--- config.mk ---
export PLATFORM = ihp-sg13g2
export DESIGN_NAME = io_ctrl
export DESIGN_NICKNAME = d
export VERILOG_FILES = /design/src/rtl/io_ctrl.sv
export SDC_FILE = /design/constraint.sdc
export NUM_CORES = 1
export LEC_CHECK = 0
export BUFFER_PORTS_ARGS = -buffer_cell sg13g2_buf_2
export CAP_MARGIN = 20
export CORE_MARGIN = 24
export CORE_UTILIZATION = 53
export CTS_CLUSTER_DIAMETER = 50
export CTS_CLUSTER_SIZE = 7
export DETAILED_ROUTE_END_ITERATION = 10
export PLACE_DENSITY = 0.77
export SLEW_MARGIN = 30
export SYNTH_ARGS = -nofsm -noshare
export SYNTH_HDL_FRONTEND = slang
export SYNTH_SLANG_ARGS = --single-unit
--- constraint.sdc ---
create_clock -name sys_clk -period 1.1 [get_ports sys_clk]
set_input_delay 0 -clock sys_clk [delete_from_list [all_inputs] [get_ports sys_clk]]
set_output_delay 0 -clock sys_clk [all_outputs]
set_load 0.02 [all_outputs]
--- src/rtl/io_ctrl.sv ---
// Bus-attached board I/O block: LED and 7-segment registers with per-digit enable/blink,
// plus a PS/2 scan-code FIFO with sticky overflow, all behind a small word register map.
module io_ctrl #(
  parameter int N_LED      = 10,
  parameter int N_SEG      = 6,
  parameter int BLINK_DIV  = 25000000,
  parameter int FIFO_DEPTH = 8
) (
  input  logic                 sys_clk,
  input  logic                 rst,
  input  logic [2:0]           bus_addr,
  input  logic                 bus_wren,
  input  logic [31:0]          bus_wdata,
  input  logic                 bus_rden,
  output logic [31:0]          bus_rdata,
  output logic                 bus_rvalid,
  input  logic                 kbd_valid,
  input  logic [7:0]           kbd_code,
  output logic [N_LED-1:0]     led_out,
  output logic [7*N_SEG-1:0]   seg_out
);

  localparam int PW = $clog2(BLINK_DIV);
  localparam int AW = $clog2(FIFO_DEPTH);
  localparam int CW = AW + 1;
  localparam logic [PW-1:0] PRE_MAX = PW'(BLINK_DIV - 1);
  localparam logic [CW-1:0] DEPTH_C = CW'(FIFO_DEPTH);

  localparam logic [2:0] A_LED  = 3'd0;
  localparam logic [2:0] A_SEGV = 3'd1;
  localparam logic [2:0] A_SEGE = 3'd2;
  localparam logic [2:0] A_STAT = 3'd3;
  localparam logic [2:0] A_DATA = 3'd4;

  logic [N_LED-1:0]   led_reg;
  logic [4*N_SEG-1:0] seg_val;
  logic [N_SEG-1:0]   seg_en;
  logic [N_SEG-1:0]   blink_en;
  logic [PW-1:0]      pre;
  logic               phase;

  logic [7:0]         fifo_mem [FIFO_DEPTH];
  logic [AW-1:0]      wr_ptr;
  logic [AW-1:0]      rd_ptr;
  logic [CW-1:0]      cnt;
  logic               ovf;

  logic               fifo_empty;
  logic               fifo_full;
  logic               pop;
  logic               push;
  logic               drop;
  logic               wr_hit_stat;
  logic [31:0]        rd_mux;
  logic [7*N_SEG-1:0] seg_nxt;
  logic               unused_wdata;

  assign unused_wdata = ^bus_wdata;

  // Bus protocol: bus_wren and bus_rden are single-cycle strobes with no back-pressure.
  // A read strobe is always answered by a one-cycle bus_rvalid pulse on the next cycle,
  // carrying the register value as it stood before any same-edge write or FIFO push.
  assign fifo_empty  = (cnt == '0);
  assign fifo_full   = (cnt == DEPTH_C);
  assign pop         = bus_rden && (bus_addr == A_DATA) && !fifo_empty;
  assign push        = kbd_valid && (!fifo_full || pop);
  assign drop        = kbd_valid && fifo_full && !pop;
  assign wr_hit_stat = bus_wren && (bus_addr == A_STAT) && bus_wdata[2];

  function automatic logic [6:0] hex7(input logic [3:0] v);
    logic [6:0] s;
    case (v)
      4'h0: s = 7'h40;
      4'h1: s = 7'h79;
      4'h2: s = 7'h24;
      4'h3: s = 7'h30;
      4'h4: s = 7'h19;
      4'h5: s = 7'h12;
      4'h6: s = 7'h02;
      4'h7: s = 7'h78;
      4'h8: s = 7'h00;
      4'h9: s = 7'h10;
      4'hA: s = 7'h08;
      4'hB: s = 7'h03;
      4'hC: s = 7'h46;
      4'hD: s = 7'h21;
      4'hE: s = 7'h06;
      default: s = 7'h0E;
    endcase
    return s;
  endfunction

  always_comb begin
    rd_mux = '0;
    case (bus_addr)
      A_LED:  rd_mux = 32'(led_reg);
      A_SEGV: rd_mux = 32'(seg_val);
      A_SEGE: rd_mux = 32'(seg_en) | (32'(blink_en) << 8);
      A_STAT: rd_mux = {16'h0, 8'(cnt), 5'h0, ovf, fifo_full, !fifo_empty};
      A_DATA: rd_mux = fifo_empty ? 32'h0 : {24'h0, fifo_mem[rd_ptr]};
      default: rd_mux = '0;
    endcase
  end

  always_comb begin
    seg_nxt = '0;
    for (int i = 0; i < N_SEG; i++) begin
      if (!seg_en[i] || (blink_en[i] && phase))
        seg_nxt[7*i +: 7] = 7'h7F;
      else
        seg_nxt[7*i +: 7] = hex7(seg_val[4*i +: 4]);
    end
  end

  always_ff @(posedge sys_clk) begin
    if (!rst) begin
      led_reg  <= '0;
      seg_val  <= '0;
      seg_en   <= '1;
      blink_en <= '0;
    end else if (bus_wren) begin
      case (bus_addr)
        A_LED:  led_reg <= bus_wdata[N_LED-1:0];
        A_SEGV: seg_val <= bus_wdata[4*N_SEG-1:0];
        A_SEGE: begin
          seg_en   <= bus_wdata[N_SEG-1:0];
          blink_en <= bus_wdata[8 +: N_SEG];
        end
        default: ;
      endcase
    end
  end

  // Free-running blink timebase; register writes never disturb it.
  always_ff @(posedge sys_clk) begin
    if (!rst) begin
      pre   <= '0;
      phase <= 1'b0;
    end else if (pre == PRE_MAX) begin
      pre   <= '0;
      phase <= ~phase;
    end else begin
      pre <= pre + PW'(1);
    end
  end

  always_ff @(posedge sys_clk) begin
    if (push)
      fifo_mem[wr_ptr] <= kbd_code;
  end

  always_ff @(posedge sys_clk) begin
    if (!rst) begin
      wr_ptr <= '0;
      rd_ptr <= '0;
      cnt    <= '0;
      ovf    <= 1'b0;
    end else begin
      if (push) wr_ptr <= wr_ptr + AW'(1);
      if (pop)  rd_ptr <= rd_ptr + AW'(1);
      case ({push, pop})
        2'b10:   cnt <= cnt + CW'(1);
        2'b01:   cnt <= cnt - CW'(1);
        default: cnt <= cnt;
      endcase
      // A drop on the same edge as a clear leaves overflow set: the newer event wins.
      if (drop)
        ovf <= 1'b1;
      else if (wr_hit_stat)
        ovf <= 1'b0;
    end
  end

  always_ff @(posedge sys_clk) begin
    if (!rst) begin
      bus_rvalid <= 1'b0;
      bus_rdata  <= '0;
      led_out    <= '0;
      seg_out    <= {N_SEG{7'h7F}};
    end else begin
      bus_rvalid <= bus_rden;
      bus_rdata  <= bus_rden ? rd_mux : 32'h0;
      led_out    <= led_reg;
      seg_out    <= seg_nxt;
    end
  end

endmodule

--- ihp-sg13g2_excerpts/config.mk ---
# From ihp-sg13g2/config.mk (excerpt)
# The design's config.mk overrides what is set with ?=.
export DONT_USE_CELLS += \
sg13g2_lgcp_1 \
sg13g2_sighold \
sg13g2_slgcp_1 \
sg13g2_dfrbp_2
export IO_PLACER_V ?= Metal2
export IO_PLACER_H ?= Metal3
export MIN_ROUTING_LAYER    ?= Metal2
export MAX_ROUTING_LAYER    ?= Metal5
--- ihp-sg13g2_excerpts/tech.lef ---
# From ihp-sg13g2/lef/sg13g2_tech.lef (excerpt)
LAYER Metal2
  TYPE ROUTING ;
  DIRECTION VERTICAL ;
  PITCH 0.48 ;
  WIDTH 0.20 ;
END Metal2
LAYER Metal3
  TYPE ROUTING ;
  DIRECTION HORIZONTAL ;
  PITCH 0.42 ;
  WIDTH 0.20 ;
END Metal3
LAYER Metal4
  TYPE ROUTING ;
  DIRECTION VERTICAL ;
  PITCH 0.48 ;
  WIDTH 0.20 ;
END Metal4
LAYER Metal5
  TYPE ROUTING ;
  DIRECTION HORIZONTAL ;
  PITCH 0.42 ;
  WIDTH 0.20 ;
END Metal5
# From ihp-sg13g2/lef/sg13g2_stdcell.lef (excerpt)
SITE CoreSite
  CLASS CORE ;
  SIZE 0.48 BY 3.78 ;
END CoreSite
--- ihp-sg13g2_excerpts/setRC.tcl ---
# From ihp-sg13g2/setRC.tcl (excerpt)
# Resistance in kohm and capacitance in pF, per um of wire. Final timing uses extracted values instead.
set_layer_rc -layer Metal2 -resistance 2.53519E-03 -capacitance 1.69121E-04
set_layer_rc -layer Metal3 -resistance 1.54329E-03 -capacitance 1.82832E-04
set_layer_rc -layer Metal4 -resistance 6.31424E-04 -capacitance 1.66454E-04
set_layer_rc -layer Metal5 -resistance 6.84051E-04 -capacitance 8.57431E-05
set_wire_rc -signal -resistance 2.07259E-03 -capacitance 1.73072E-04
set_wire_rc -clock -resistance 2.48603E-03 -capacitance 1.44812E-04
--- ihp-sg13g2_excerpts/cells.lib ---
/* An excerpt, not the whole library; the values are those that the flow read. Cells: for some kinds
   of gate, the type with the most instances after synthesis of run 1. Some cells of the worst setup
   path after synthesis of run 1 are included. Some of that path's arcs have their delay table, in
   full. Of an arc's conditions, only those that set its delay on the path are kept. The other
   tables are samples, cut to their first index points. Everything else is left out. */
/* ihp-sg13g2/lib/sg13g2_stdcell_typ_1p20V_25C.lib */
library (sg13g2_stdcell_typ_1p20V_25C) {
  delay_model : table_lookup;
  capacitive_load_unit (1,pf);
  leakage_power_unit : "1pW";
  time_unit : "1ns";
  voltage_unit : "1V";
  nom_temperature : 25;
  nom_voltage : 1.2;
  operating_conditions (sg13g2_stdcell_typ_1p20V_25C) {
    process : 1;
    temperature : 25;
    voltage : 1.2;
  }
  lu_table_template (TIMING_DELAY_7x7ds1) {
    variable_1 : input_net_transition;
    variable_2 : total_output_net_capacitance;
  }
  power_lut_template (passive_POWER_7x1ds1) {
    variable_1 : input_transition_time;
  }
  cell (sg13g2_a21oi_1) {
    area : 9.072;
    cell_leakage_power : 114.477;
    pin (Y) {
      direction : "output";
      function : "!((A1*A2)+B1)";
      max_capacitance : 0.3;
    }
    pin (A1) {
      direction : "input";
      capacitance : 0.00301392;
      rise_capacitance : 0.00298592;
      fall_capacitance : 0.00304192;
    }
    pin (A2) {
      direction : "input";
      capacitance : 0.00304949;
      rise_capacitance : 0.00309582;
      fall_capacitance : 0.00300316;
    }
    pin (B1) {
      direction : "input";
      capacitance : 0.00287829;
      rise_capacitance : 0.0029488;
      fall_capacitance : 0.00280779;
    }
  }
  cell (sg13g2_buf_4) {
    area : 14.5152;
    pin (X) {
      direction : "output";
      function : "A";
      max_capacitance : 1.2;
      timing () {
        related_pin : "A";
        timing_sense : positive_unate;
        timing_type : combinational;
        cell_fall (TIMING_DELAY_7x7ds1) {
          index_1 ("0.0186, 0.0966, 0.174, 0.3294, 0.6408, 1.263, 2.5074");
          index_2 ("0.001, 0.0936, 0.156, 0.2592, 0.432, 0.72, 1.2");
          values ( \
            "0.0624446, 0.126646, 0.162059, 0.219971, 0.3164, 0.47678, 0.744084", \
            "0.0998451, 0.165055, 0.200625, 0.258456, 0.354944, 0.515315, 0.782426", \
            "0.124525, 0.191821, 0.227359, 0.285247, 0.381483, 0.541902, 0.809068", \
            "0.159644, 0.231784, 0.267445, 0.325087, 0.421314, 0.581694, 0.848629", \
            "0.206049, 0.287523, 0.324136, 0.381138, 0.476863, 0.636349, 0.903047", \
            "0.260422, 0.356317, 0.393672, 0.451581, 0.546171, 0.704788, 0.970741", \
            "0.316414, 0.433542, 0.476436, 0.536923, 0.632485, 0.792146, 1.05667" \
          );
        }
      }
    }
    pin (A) {
      direction : "input";
      capacitance : 0.00370215;
      rise_capacitance : 0.0038592;
      fall_capacitance : 0.00354511;
    }
  }
  cell (sg13g2_dfrbpq_1) {
    area : 48.9888;
    cell_leakage_power : 510.516;
    pin (Q) {
      direction : "output";
      function : "IQ";
      max_capacitance : 0.3;
    }
    pin (CLK) {
      direction : "input";
      capacitance : 0.00276968;
      rise_capacitance : 0.00296935;
      fall_capacitance : 0.00253673;
      internal_power () {
        rise_power (passive_POWER_7x1ds1) {
          index_1 ("0.0186, 0.0966, 0.174");
          values ( \
            "0.0110468, 0.0106605, 0.0106869" \
          );
        }
      }
    }
    pin (D) {
      direction : "input";
      capacitance : 0.00141962;
      rise_capacitance : 0.00140953;
      fall_capacitance : 0.00142972;
    }
    pin (RESET_B) {
      direction : "input";
      capacitance : 0.00508666;
      rise_capacitance : 0.00509659;
      fall_capacitance : 0.00507838;
    }
    ff (IQ,IQN) {
      clear : "RESET_B'";
      clocked_on : "CLK";
      next_state : "D";
    }
  }
  cell (sg13g2_nand2_1) {
    area : 7.2576;
    cell_leakage_power : 81.2456;
    pin (Y) {
      direction : "output";
      function : "!(A*B)";
      max_capacitance : 0.3;
    }
    pin (A) {
      direction : "input";
      capacitance : 0.00288593;
      rise_capacitance : 0.00292764;
      fall_capacitance : 0.00284422;
    }
    pin (B) {
      direction : "input";
      capacitance : 0.00297812;
      rise_capacitance : 0.00309603;
      fall_capacitance : 0.0028602;
    }
  }
  cell (sg13g2_nand4_1) {
    area : 10.8864;
    pin (Y) {
      direction : "output";
      function : "!(A*B*C*D)";
      max_capacitance : 0.3;
      timing () {
        related_pin : "C";
        timing_sense : negative_unate;
        timing_type : combinational;
        cell_fall (TIMING_DELAY_7x7ds1) {
          index_1 ("0.0186, 0.0966, 0.174, 0.3294, 0.6408, 1.263, 2.5074");
          index_2 ("0.001, 0.0234, 0.039, 0.0648, 0.108, 0.18, 0.3");
          values ( \
            "0.0791897, 0.257114, 0.379621, 0.581898, 0.920276, 1.48483, 2.42468", \
            "0.10484, 0.287102, 0.410026, 0.612881, 0.951772, 1.51633, 2.45636", \
            "0.122763, 0.31317, 0.436788, 0.639716, 0.978718, 1.5433, 2.48382", \
            "0.149237, 0.359991, 0.487556, 0.692292, 1.03187, 1.59691, 2.53813", \
            "0.184844, 0.43981, 0.57861, 0.793643, 1.13878, 1.70466, 2.64554", \
            "0.231357, 0.56474, 0.728882, 0.968928, 1.3381, 1.91894, 2.86522", \
            "0.305536, 0.750595, 0.96008, 1.24848, 1.67121, 2.30329, 3.28792" \
          );
        }
      }
    }
    pin (A) {
      direction : "input";
      capacitance : 0.00287103;
      rise_capacitance : 0.00290247;
      fall_capacitance : 0.00283958;
    }
    pin (B) {
      direction : "input";
      capacitance : 0.00301034;
      rise_capacitance : 0.00310698;
      fall_capacitance : 0.00291369;
    }
    pin (C) {
      direction : "input";
      capacitance : 0.00302907;
      rise_capacitance : 0.00313842;
      fall_capacitance : 0.00291972;
    }
    pin (D) {
      direction : "input";
      capacitance : 0.00299934;
      rise_capacitance : 0.00312127;
      fall_capacitance : 0.00287742;
    }
  }
  cell (sg13g2_xor2_1) {
    area : 14.5152;
    pin (X) {
      direction : "output";
      function : "(A^B)";
      max_capacitance : 0.3;
      timing () {
        related_pin : "B";
        timing_sense : positive_unate;
        timing_type : combinational;
        when : "!A";
        cell_fall (TIMING_DELAY_7x7ds1) {
          index_1 ("0.0186, 0.0966, 0.174, 0.3294, 0.6408, 1.263, 2.5074");
          index_2 ("0.001, 0.0234, 0.039, 0.0648, 0.108, 0.18, 0.3");
          values ( \
            "0.0809645, 0.141876, 0.177067, 0.234528, 0.330408, 0.490294, 0.756544", \
            "0.112178, 0.174534, 0.210026, 0.267472, 0.363279, 0.522967, 0.78912", \
            "0.133433, 0.197358, 0.233275, 0.290774, 0.386687, 0.546587, 0.812502", \
            "0.163567, 0.230612, 0.266597, 0.324382, 0.420676, 0.5805, 0.846538", \
            "0.203263, 0.277128, 0.313833, 0.37142, 0.467291, 0.6271, 0.893498", \
            "0.253888, 0.337879, 0.376417, 0.43392, 0.530161, 0.689753, 0.955462", \
            "0.313236, 0.417072, 0.460775, 0.52154, 0.618794, 0.779204, 1.04564" \
          );
        }
      }
    }
    pin (A) {
      direction : "input";
      capacitance : 0.00574527;
      rise_capacitance : 0.00581365;
      fall_capacitance : 0.00567688;
    }
    pin (B) {
      direction : "input";
      capacitance : 0.00513561;
      rise_capacitance : 0.00521677;
      fall_capacitance : 0.00505445;
    }
  }
}
# ---- After elaboration in Yosys (flattened, before gate mapping)
# Memory sizes are Yosys's and may differ from the RTL's. A register that Yosys moved wholly into a read port is not among the register bits.
# Index checks and enable logic that the tools add are counted.
dict set report op_classes {
  n_mux 9
  addsub 5
  reduce_logical 44
  bitwise 3
  n_eq_ne 8
}
# operator n
set op_table {}
lappend op_table {{$pmux W24 S5} 1}
lappend op_table {{$add A25 B1 Y25 const B} 1}
lappend op_table {{$eq A25 B25 Y1 const B} 1}
lappend op_table {{$or A6 B14 Y14} 1}
lappend op_table {{$reduce_or A2 Y1} 7}
lappend op_table {{$logic_and A1 B1 Y1} 13}
lappend op_table {{$logic_not A1 Y1} 9}
lappend op_table {{$mux W8} 1}
lappend op_table {{$pmux W4 S2} 1}
lappend op_table {{$reduce_and A2 Y1} 4}
lappend op_table {{$logic_or A1 B1 Y1} 7}
lappend op_table {{$add A3 B1 Y3 const B} 2}
lappend op_table {{$eq A3 B2 Y1 const B} 2}
lappend op_table {{$mux W3} 2}
lappend op_table {{$add A4 B1 Y4 const B} 1}
lappend op_table {{$eq A4 B4 Y1 const B} 1}
lappend op_table {{$logic_not A4 Y1} 1}
lappend op_table {{$mux W1} 4}
lappend op_table {{$reduce_bool A2 Y1} 2}
lappend op_table {{$sub A4 B1 Y4 const B} 1}
lappend op_table {{$eq A3 B1 Y1 const B} 1}
lappend op_table {{$eq A3 B3 Y1 const B} 1}
lappend op_table {{$logic_not A3 Y1} 1}
lappend op_table {{$eq A2 B1 Y1 const B} 1}
lappend op_table {{other kinds (2)} 3}
dict set report word_totals {
  register_bits 126
  mem_bits_rw 64
  out_inout_bits 85
  memories 7
  rom_bits 672
  input_bits 48
}
# name words word_bits rd rd_clocked_by_memory_dff write_ports line
set mem_list {}
lappend mem_list {{(name not given)} 16 7 1 1 0 72} ;# case (v)
lappend mem_list {{(name not given)} 16 7 1 1 0 72}
lappend mem_list {{(name not given)} 16 7 1 1 0 72}
lappend mem_list {{(name not given)} 16 7 1 1 0 72}
lappend mem_list {{(name not given)} 16 7 1 1 0 72}
lappend mem_list {{(name not given)} 16 7 1 1 0 72}
lappend mem_list {{1 more memories} -- -- -- -- -- --}

# ---- Longest topological paths before layout
# Gate-level depths: netlist of run 1.
dict set report depth {
  word_depth 7
  mapped_depth 8
  depth_no_buf 5
}

# ---- Worst setup path after synthesis of run 1
# No wires, ideal clock.
dict set report synth_path {
  path_kind {flip-flop to flip-flop}
  start {register pre[0]}
  end {register pre[22]}
  path_stages_with_launch 8
  synth_period_minus_slack_ns 1.185
  slack_ns -0.085
  n_path_buf 2
  t_arrival_ns 1.065
  t_required_ns 0.980
  path_cell_list {dfrbpq_1 -> nand4_1 -> buf_4 -> nor4_2 -> buf_8 -> nand4_1 -> xor2_1 -> nor2_2}
}
dict set report synth_via {
  elab_chain_len 2
}
# element line
set synth_lines {}
lappend synth_lines {{from (decl)} 39} ;# logic [PW-1:0] pre;
lappend synth_lines {{from (signal assigned)} 143} ;# pre <= pre + PW'(1);
lappend synth_lines {{branches (longest 2 deep; another with $add A25 B1 Y25)} --}
# Several ways; the timed one is not identified.
# A chain may end at the register's enable or synchronous reset.

# ---- Worst setup path in the final report of run 1
dict set report layout_path {
  start {register pre[8]}
  end {register pre[22]}
}
# The elaborated chain is that of the path after synthesis.

# ---- The excerpt's cells in the synthesized netlist of run 1
# cell n area_um2
set synth_cell_usage {}
lappend synth_cell_usage {dfrbpq_1 227 11120.5}
lappend synth_cell_usage {nand2_1 103 747.5}
lappend synth_cell_usage {a21oi_1 86 780.2}
lappend synth_cell_usage {xor2_1 23 333.8}
lappend synth_cell_usage {nand4_1 11 119.8}
lappend synth_cell_usage {buf_4 8 116.1}
lappend synth_cell_usage {{other types (30)} 584 6669.2}
lappend synth_cell_usage {{all cells} 1042 19887.1}

# ---- Worst setup path after synthesis of run 1, arc by arc
# No wires, ideal clock.
dict set report synth_path_start {
  path_kind {flip-flop to flip-flop}
  launch_clk_at_ns 0.0000
}
# cell arc edges in_slew_ns fanout load_pF cell_delay_ns out_arrival_ns
set synth_path_arcs {}
lappend synth_path_arcs {dfrbpq_1 {CLK to Q} {rise to rise} 0.0000 5 0.0174 0.1951 0.1951}
lappend synth_path_arcs {nand4_1 {B to Y} {rise to fall} 0.0802 1 0.0036 0.1124 0.3076}
lappend synth_path_arcs {buf_4 {A to X} {fall to fall} 0.0841 6 0.0229 0.1093 0.4169}
lappend synth_path_arcs {nor4_2 {A to Y} {fall to rise} 0.0343 4 0.0181 0.2190 0.6358}
lappend synth_path_arcs {buf_8 {A to X} {rise to rise} 0.2138 10 0.0327 0.1405 0.7764}
lappend synth_path_arcs {nand4_1 {C to Y} {rise to fall} 0.0384 1 0.0050 0.1181 0.8945}
lappend synth_path_arcs {xor2_1 {B to X} {fall to fall} 0.0994 1 0.0055 0.1254 1.0198}
lappend synth_path_arcs {nor2_2 {B to Y} {fall to rise} 0.0655 1 0.0014 0.0448 1.0646}
dict set report synth_path_end {
  t_arrival_ns 1.0646
  t_required_ns 0.9799
  slack_ns -0.0847
}

==> flow_summary.ini, run 1 <==
[placed_design]
place_ws_ps = -71.0
dp_hpwl_mm = 28.3
port_buffers = 116
placedCellCount = 1427
place_congestion = 0.542

[timing]
hold_violations = 0
period_share = 1.05
setup_viol = 23
max_freq_ghz = 0.867
relSlewSlack = 0.903
fin_setup_tns_ps = -402
setup_slack_ps = -53.1
tightest_slew_ps = 242
slew_violations = 0
rsz0062_at_grt = yes
finalCriticalPeriod_ps = 1150
drv_fanout = 0
skew_ps = 6.52

[die]
tapCellCount = 0
die_y_um = 242
io_pins = 133
initial_core_util = 0.544
core_mm2 = 0.0366
die_x_um = 242
dieArea_mm2 = 0.0584
rows = 50

[setup_path]
r2r-start = pre[8]
rr_endpoint = pre[22]
crit_start = pre[8]
end_kind = register
crit_path_start_kind = register
r2r_cells = 6
path_max_fanout = 5
cp.arrival_ps = 1330
crit_required_ps = 1280
regToRegSetupSlack_ps = -50
criticalPathCategory = reg2reg

[yosys]
synth_area_per_cell_um2 = 19.1
synth_ff_type = dfrbpq_1
synth_top_area_frac = 0.559
synth_seq_cells = 227
synth_seq_area_share = 0.559
synthesis.area_mm2 = 0.0199
synth_cells = 1042
yosysWarnings = 1
synthDistinctLibCells = 36
yosys.area.top_type = dfrbpq_1
synth_top_cells_by_area = dfrbpq_1 56%, mux2_1 7.6%, mux4_1 4.0%

[detailed_routing]
ant_nets = 0
drt_iter0_markers = 422
viasPerCell = 5.53
drc = 0
routedWlPerCell_um = 25.3
drt_pass1_iterations = 5
via_count = 8489
wl_mm = 38.9

[power]
power_density_mw_per_mm2 = 857
p_total_mw = 22.3
peakVddDrop_mv = 12.1
leakage_nw = 853

[cts]
cts.sinks = 227
htreeDepth = 3
path_clk_slew_ps = 20
clock_latency_ps = 300
cts_tree = done
clockBufferDepth = 3
cts_root_buffer = buf_8
cts_made_buffers = 45

[global_route]
grt_pass1_vias = 8577
gr-usage-all-layers = 0.0866
grt_pass1_wl_mm = 59.3
grt_max_degree = 9
grt.overflow.total = 0
antenna_found_initial = 0

[worst_hold_path]
hold_depth = 4
min_from = bus_rden
min_path_type = in2reg
min_to = bus_rvalid

[layout]
largest_register_ffs = 64
final_util = 0.712
final_cells = 1536
layout.cells.most_common = tiehi
regMostFlops = fifo_mem
largestRegisters = fifo_mem: 64 flops, seg_out: 42 flops, pre: 25 flops
final_nets = 1568
layout-drive-gt1-share = 0.173
syn2layout_area_growth_pct = 30.9
n_antenna_cell = 0
final_cell_mix = 227 x tiehi, 223 x dfrbpq_1, 141 x buf_2

[status]
status = finished, violations left
failed_checks = negative setup slack

[job]
drv_cap = 0
[power by group]
group	internal, mW	switching (mW)	total, mW
Sequential	11.9	0.214	12.1
Combinational	0.749	0.699	1.45
Clock	6.03	2.73	8.77
Total	18.7	3.65	22.3
[per-layer routing]
layer	up-vias	wire length, um	global-route usage
Metal1	4498	-	-
Metal2	3830	21800	0.232
Metal3	161	16100	0.126
Metal4	0	1060	0.000447
Metal5	-	0	0
[cells by family (layout without fill, tap and decap cells)]
family                    Yosys count  count (layout)  synth area share
DFF                               227             227             0.559
other                               2             235          0.000730
AOI/OAI and AO/OA                 169             169            0.0820
muxes                             104             104             0.116
and+or+nand+nor                   373             373             0.161
xor gates and xnor gates           37              37            0.0270
buffers and inverters             130             391            0.0542
[stage by stage]
stage / hold slack, ps / cell area, um2
final: 24.3 / 26000
after global routing: 31.8 / 26000
after CTS: 19.2 / 25900
after detailed placement: 181 / 23000
after global placement: 176 / 23000
after floorplan: 105 / 21600
[cell type report]
class	instances	area [um2]
Sequential cell	227	11100
Fill cell	1575	10500
Multi-Input combinational cell	683	7790
Timing Repair Buffer	305	3130
Clock buffer	51	2070
Tie cell	235	1710
Inverter	23	127
Clock inverter	12	78.0
[worst max-delay path by stage]
stage | endpoint | depth (start not counted)
3_5_place_dp | pre[10] | 7
5_1_grt | pre[14] | 6
3_3_place_gp | pre[6] | 7
2_1_floorplan | pre[22] | 7
4_1_cts | pre[22] | 6
6_report | pre[22] | 6
[synth_stat cells, types with 19 or more instances]
master	instances
xor2_1	23
nand2_1	103
nor3_1	21
and2_1	43
buf_1	75
nand3_1	61
a21oi_1	86
buf_2	19
inv_1	22
dfrbpq_1	227
nor2_1	74
o21ai_1	51
mux4_1	21
mux2_1	83
[critical path: stages (launching register included)]
cell and delay [ps]:
dfrbpq_1 220, nand2_1 130, nor4_2 200, buf_2 150, nand4_1 130, xor2_1 140, nor2_2 60
[what timing repair did]
item	CTS	global route
setup endpoints to repair	47	76
setup buffers	11	3
hold buffers	33	0
pin swaps	17	15
resized for setup	21	19
endpoints found under the hold margin	112	0
cloned	0	0
(Power assumes the default switching activity.)
==> inputs of run 2 (changes only) <==
REMOVE_ABC_BUFFERS = 1   (was unset)
==> run 2 against run 1 <==
- the run still ends with negative setup slack unresolved
- clock power decreased by 2%
- global-route usage increased by 0.090 points
- sequential cell count unchanged
- cell area decreased by 0.65%
- largest cell class unchanged
==> flow_summary.ini, run 2 (synthesized netlist as in run 1, its figures left out) <==
[status]
status = finished, violations left
failed_checks = negative setup slack

[detailed_routing]
drc = 0
wl_mm = 39.2
drt_iter0_markers = 495
drt_pass1_iterations = 5
ant_nets = 0
routedWlPerCell_um = 25.7
via_count = 8601
viasPerCell = 5.64

[layout]
largest_register_ffs = 64
layout.cells.most_common = tiehi
layout-drive-gt1-share = 0.160
fillers = 1587
syn2layout_area_growth_pct = 30.0
regMostFlops = fifo_mem
multi_input_area_mm2 = 0.00775
final_util = 0.707
final_cell_mix = 227 x tiehi, 216 x dfrbpq_1, 132 x buf_2
seqCellArea_mm2 = 0.0111
final_nets = 1563
n_antenna_cell = 0
largestRegisters = fifo_mem: 64 flops, seg_out: 42 flops, pre: 25 flops

[timing]
period_share = 1.05
fin_setup_tns_ps = -92.0
drv_fanout = 0
hold_violations = 0
hold-worst-slack_ps = 54.8
finalCriticalPeriod_ps = 1150
rsz0062_at_grt = yes
setup_slack_ps = -54.7
relSlewSlack = 0.867
setup_viol = 6
tightest_slew_ps = 333
skew_ps = 7.21
slew_violations = 0
max_freq_ghz = 0.866

[worst_hold_path]
min_path_type = in2reg

[cts]
cts_tree = done
htreeDepth = 3
clock_latency_ps = 300
cts_root_buffer = buf_8
clockBufferDepth = 3
path_clk_slew_ps = 20
cts.sinks = 227
cts_made_buffers = 43

[power]
pwr-share-seq = 0.546
power_density_mw_per_mm2 = 856
switching_share = 0.163
leakage_nw = 862
comb_power_share = 0.065
p_total_mw = 22.1
peakVddDrop_mv = 26.4
total_switching_power_mw = 3.60
p_clk_frac = 0.389
p_int_mw = 18.5

[die]
rows = 50
initial_core_util = 0.544
core_mm2 = 0.0366
tapCellCount = 0
io_pins = 133
die_y_um = 242
dieArea_mm2 = 0.0584
die_x_um = 242

[placed_design]
place_ws_ps = -88.0
dp_hpwl_mm = 28.5
place_congestion = 0.551
port_buffers = 116

[global_route]
antenna_found_initial = 0
gr-usage-all-layers = 0.0875
grt_max_degree = 9
grt_pass1_wl_mm = 60.1
grt.overflow.total = 0
grt_pass1_vias = 8600

[setup_path]
crit_required_ps = 1280
crit_path_start_kind = register
criticalPathCategory = reg2reg
path_max_fanout = 3
end_kind = register
cp.arrival_ps = 1330

[job]
drv_cap = 0
run 2: worst max-delay path: stages (launching register included):
cell and delay [ps]:
dfrbpq_1 180, nand4_1 170, buf_2 130, buf_2 80, nor3_2 60, buf_2 100
nand4_1 130, xor2_1 130, nor2_1 60
run 2: worst paths after layout:
check | from | endpoint | slack, ps | depth (start not counted)
worst max-delay path | pre[3] | pre[19] | -50 | 8
worst min-delay path | kbd_valid | wr_ptr[2] | 50 | 4
worst max register to register | pre[3] | pre[19] | -50 | 8
worst min register to register | led_reg[6] | led_out[6] | 280 | 1
run 2: area by class of cell:
cell class,count,share of cell area
flip-flops and latches,227,0.431
multi-input cells,683,0.300
repair buffers,302,0.118
clock buffers,50,0.0793
tie cells,235,0.0660
inverters,23,0.00491
clock inverters,6,0.00140
run 2: layer usage:
layer	GRT usage	routed length [um]
Metal4	0.00186	1440
Metal3	0.126	15700
Metal2	0.234	22100
Metal5	0	7
run 2: per-stage QoR:
step	cells	instance area (um2)
floorplan	1168	20600
global placement	1425	23000
detailed placement	1425	23000
CTS	1519	25700
global route	1526	25900
finish	1526	25900
run 2: what timing repair did:
action,4_1_cts,5_1_grt
setup buffers,5,8
setup endpoints to repair,31,97
hold buffers,33,0
resized for setup,6,34
pin swaps,9,16
endpoints found under the hold margin,112,0
run 2: power groups by stage:
| stage | Clock [mW] | Combinational, mW | Sequential (mW) |
|---|---|---|---|
| floorplan | 0 | 0.762 | 12.2 |
| global placement | 0 | 1.28 | 12.1 |
| detailed placement | 0 | 1.31 | 12.2 |
| CTS | 8.66 | 1.41 | 12.1 |
| global route | 8.96 | 1.57 | 12.1 |
| finish | 8.62 | 1.44 | 12.1 |
==> inputs of run 3 (changes only) <==
RECOVER_POWER = 50   (was unset)
==> run 3 against run 2 <==
- clock-buffer cell count is the same
- non-clock buffer count is the same
- the run still ends with negative setup slack unresolved
- routed wire length shrank 0.37%
- core utilization shrank 0.52 points
- sequential share of layout area grew 0.31 points
- critical path type is now in2reg
- power shrank 0.16%
- die area is the same
- global-route usage is the same
- clock power is essentially flat
- sequential power is essentially flat
==> flow_summary.ini, run 3 (synthesized netlist as in run 1, its figures left out) <==
[status]
status = finished, violations left
failed_checks = negative setup slack

[detailed_routing]
drt_pass1_iterations = 5
drc = 0
routedWlPerCell_um = 25.6
via_count = 8562
ant_nets = 0
viasPerCell = 5.61
drt_iter0_markers = 492
wl_mm = 39.0

[global_route]
gr-usage-all-layers = 0.0875
grt_max_degree = 9
grt.overflow.total = 0
grt_pass1_vias = 8600
antenna_found_initial = 0
grt_pass1_wl_mm = 60.1

[setup_path]
path_max_fanout = 8
crit_path_start_kind = input port
crit_path_frequent_cell = buf_1
path_cells = dlygate4sd3_1 -> buf_1 -> buf_1 -> buf_1 -> nand3_1 -> a21oi_1 -> o21ai_1
cp.arrival_ps = 1320
crit_path_max_incr_delay_ps = 370
criticalPathCategory = in2reg
regToRegSetupSlack_ps = -50
crit_slowest_cell = dlygate4sd3_1
end_kind = register
critPathTopFamily = buffers and inverters
crit_required_ps = 1270
critPathBufInv = 4

[timing]
setup_viol = 21
tightest_slew_ps = 332
slew_violations = 0
drv_fanout = 0
max_freq_ghz = 0.870
hold_violations = 0
relSlewSlack = 0.868
period_share = 1.05
hold-worst-slack_ps = 53.3
setup_slack_ps = -49.5
skew_ps = 7.13
finalCriticalPeriod_ps = 1150
rsz0062_at_grt = yes

[layout]
final_cells = 1526
final_util = 0.702
syn2layout_area_growth_pct = 29.1
largest_register_ffs = 64
n_antenna_cell = 0
layout.cells.most_common = tiehi
largestRegisters = fifo_mem: 64 flops, seg_out: 42 flops, pre: 25 flops
final_cell_mix = 227 x tiehi, 217 x dfrbpq_1, 198 x buf_1
final_nets = 1563
regMostFlops = fifo_mem
layout-drive-gt1-share = 0.104
fin_area_mm2 = 0.0257

[die]
tapCellCount = 0
die_y_um = 242
die_x_um = 242
dieArea_mm2 = 0.0584
core_mm2 = 0.0366
io_pins = 133
initial_core_util = 0.544
rows = 50

[power]
peakVddDrop_mv = 32.2
power_density_mw_per_mm2 = 861
leakage_nw = 860

[worst_hold_path]
min_path_type = in2reg

[cts]
cts_made_buffers = 43
cts.sinks = 227
clockBufferDepth = 3
htreeDepth = 3
clock_latency_ps = 300
path_clk_slew_ps = 20
cts_root_buffer = buf_8
cts_tree = done

[placed_design]
dp_hpwl_mm = 28.5
port_buffers = 116
place_area_mm2 = 0.0230
placedCellCount = 1425
place_congestion = 0.551

[job]
drv_cap = 0
[run 3: cell types whose count changed in the layout (fill, tap and decap cells not counted)]
cell	before	now
buf_2	132	51
buf_8	27	25
buf_1	114	198
dfrbpq_1	216	217
dfrbpq_2	11	10
buf_4	6	5
[run 3: area by class of cell]
| class | instances | area, um2 |
|---|---|---|
| timing repair buffer | 302 | 2860 |
| clock buffer | 50 | 2050 |
| clock inverter | 6 | 36.3 |
| sequential | 227 | 11100 |
| inverter | 23 | 127 |
| tie | 235 | 1710 |
| fill | 1639 | 10900 |
| multi-input combinational | 683 | 7750 |
[run 3: power breakdown]
group | internal, mW | switching [mW] | total (mW)
combinational | 0.702 | 0.706 | 1.41
sequential | 11.9 | 0.213 | 12.1
clock | 5.94 | 2.68 | 8.62
total | 18.5 | 3.60 | 22.1
[run 3: stage by stage]
step,worst slack (ps),TNS [ps],power (mW)
2_1_floorplan,-670,-31510,12.9
3_3_place_gp,-32.6,-78.1,13.4
3_5_place_dp,-88.0,-367,13.5
4_1_cts,-10.9,-26.3,22.1
5_1_grt,-129,-4630,22.6
6_report,-49.5,-269,22.1
[run 3: routing by layer]
metal	track usage	wire [um]
Metal3	0.126	15600
Metal4	0.00186	1600
Metal5	0	10
Metal2	0.234	21800
[run 3: worst reg2reg max path: cells and delay by family, from the launching register on]
kind / cells / stage delay [ps]
flops: 1 / 180
simple gates: 4 / 410
buf+inv: 3 / 310
xor+xnor: 1 / 130
[run 3: what timing repair did]
action,in CTS,in global routing
hold buffers,33,0
resized for setup,6,34
setup buffers,5,8
setup endpoints to repair,31,97
hold endpoints to repair,112,0
pin swaps,9,16
[run 3: final timing paths]
check / endpoint / depth (start not counted) / start
max reg2reg: pre[19] / 8 / pre[3]
min: wr_ptr[2] / 4 / kbd_valid
max: seg_out[14] / 7 / rst
min reg2reg: led_out[6] / 1 / led_reg[6]
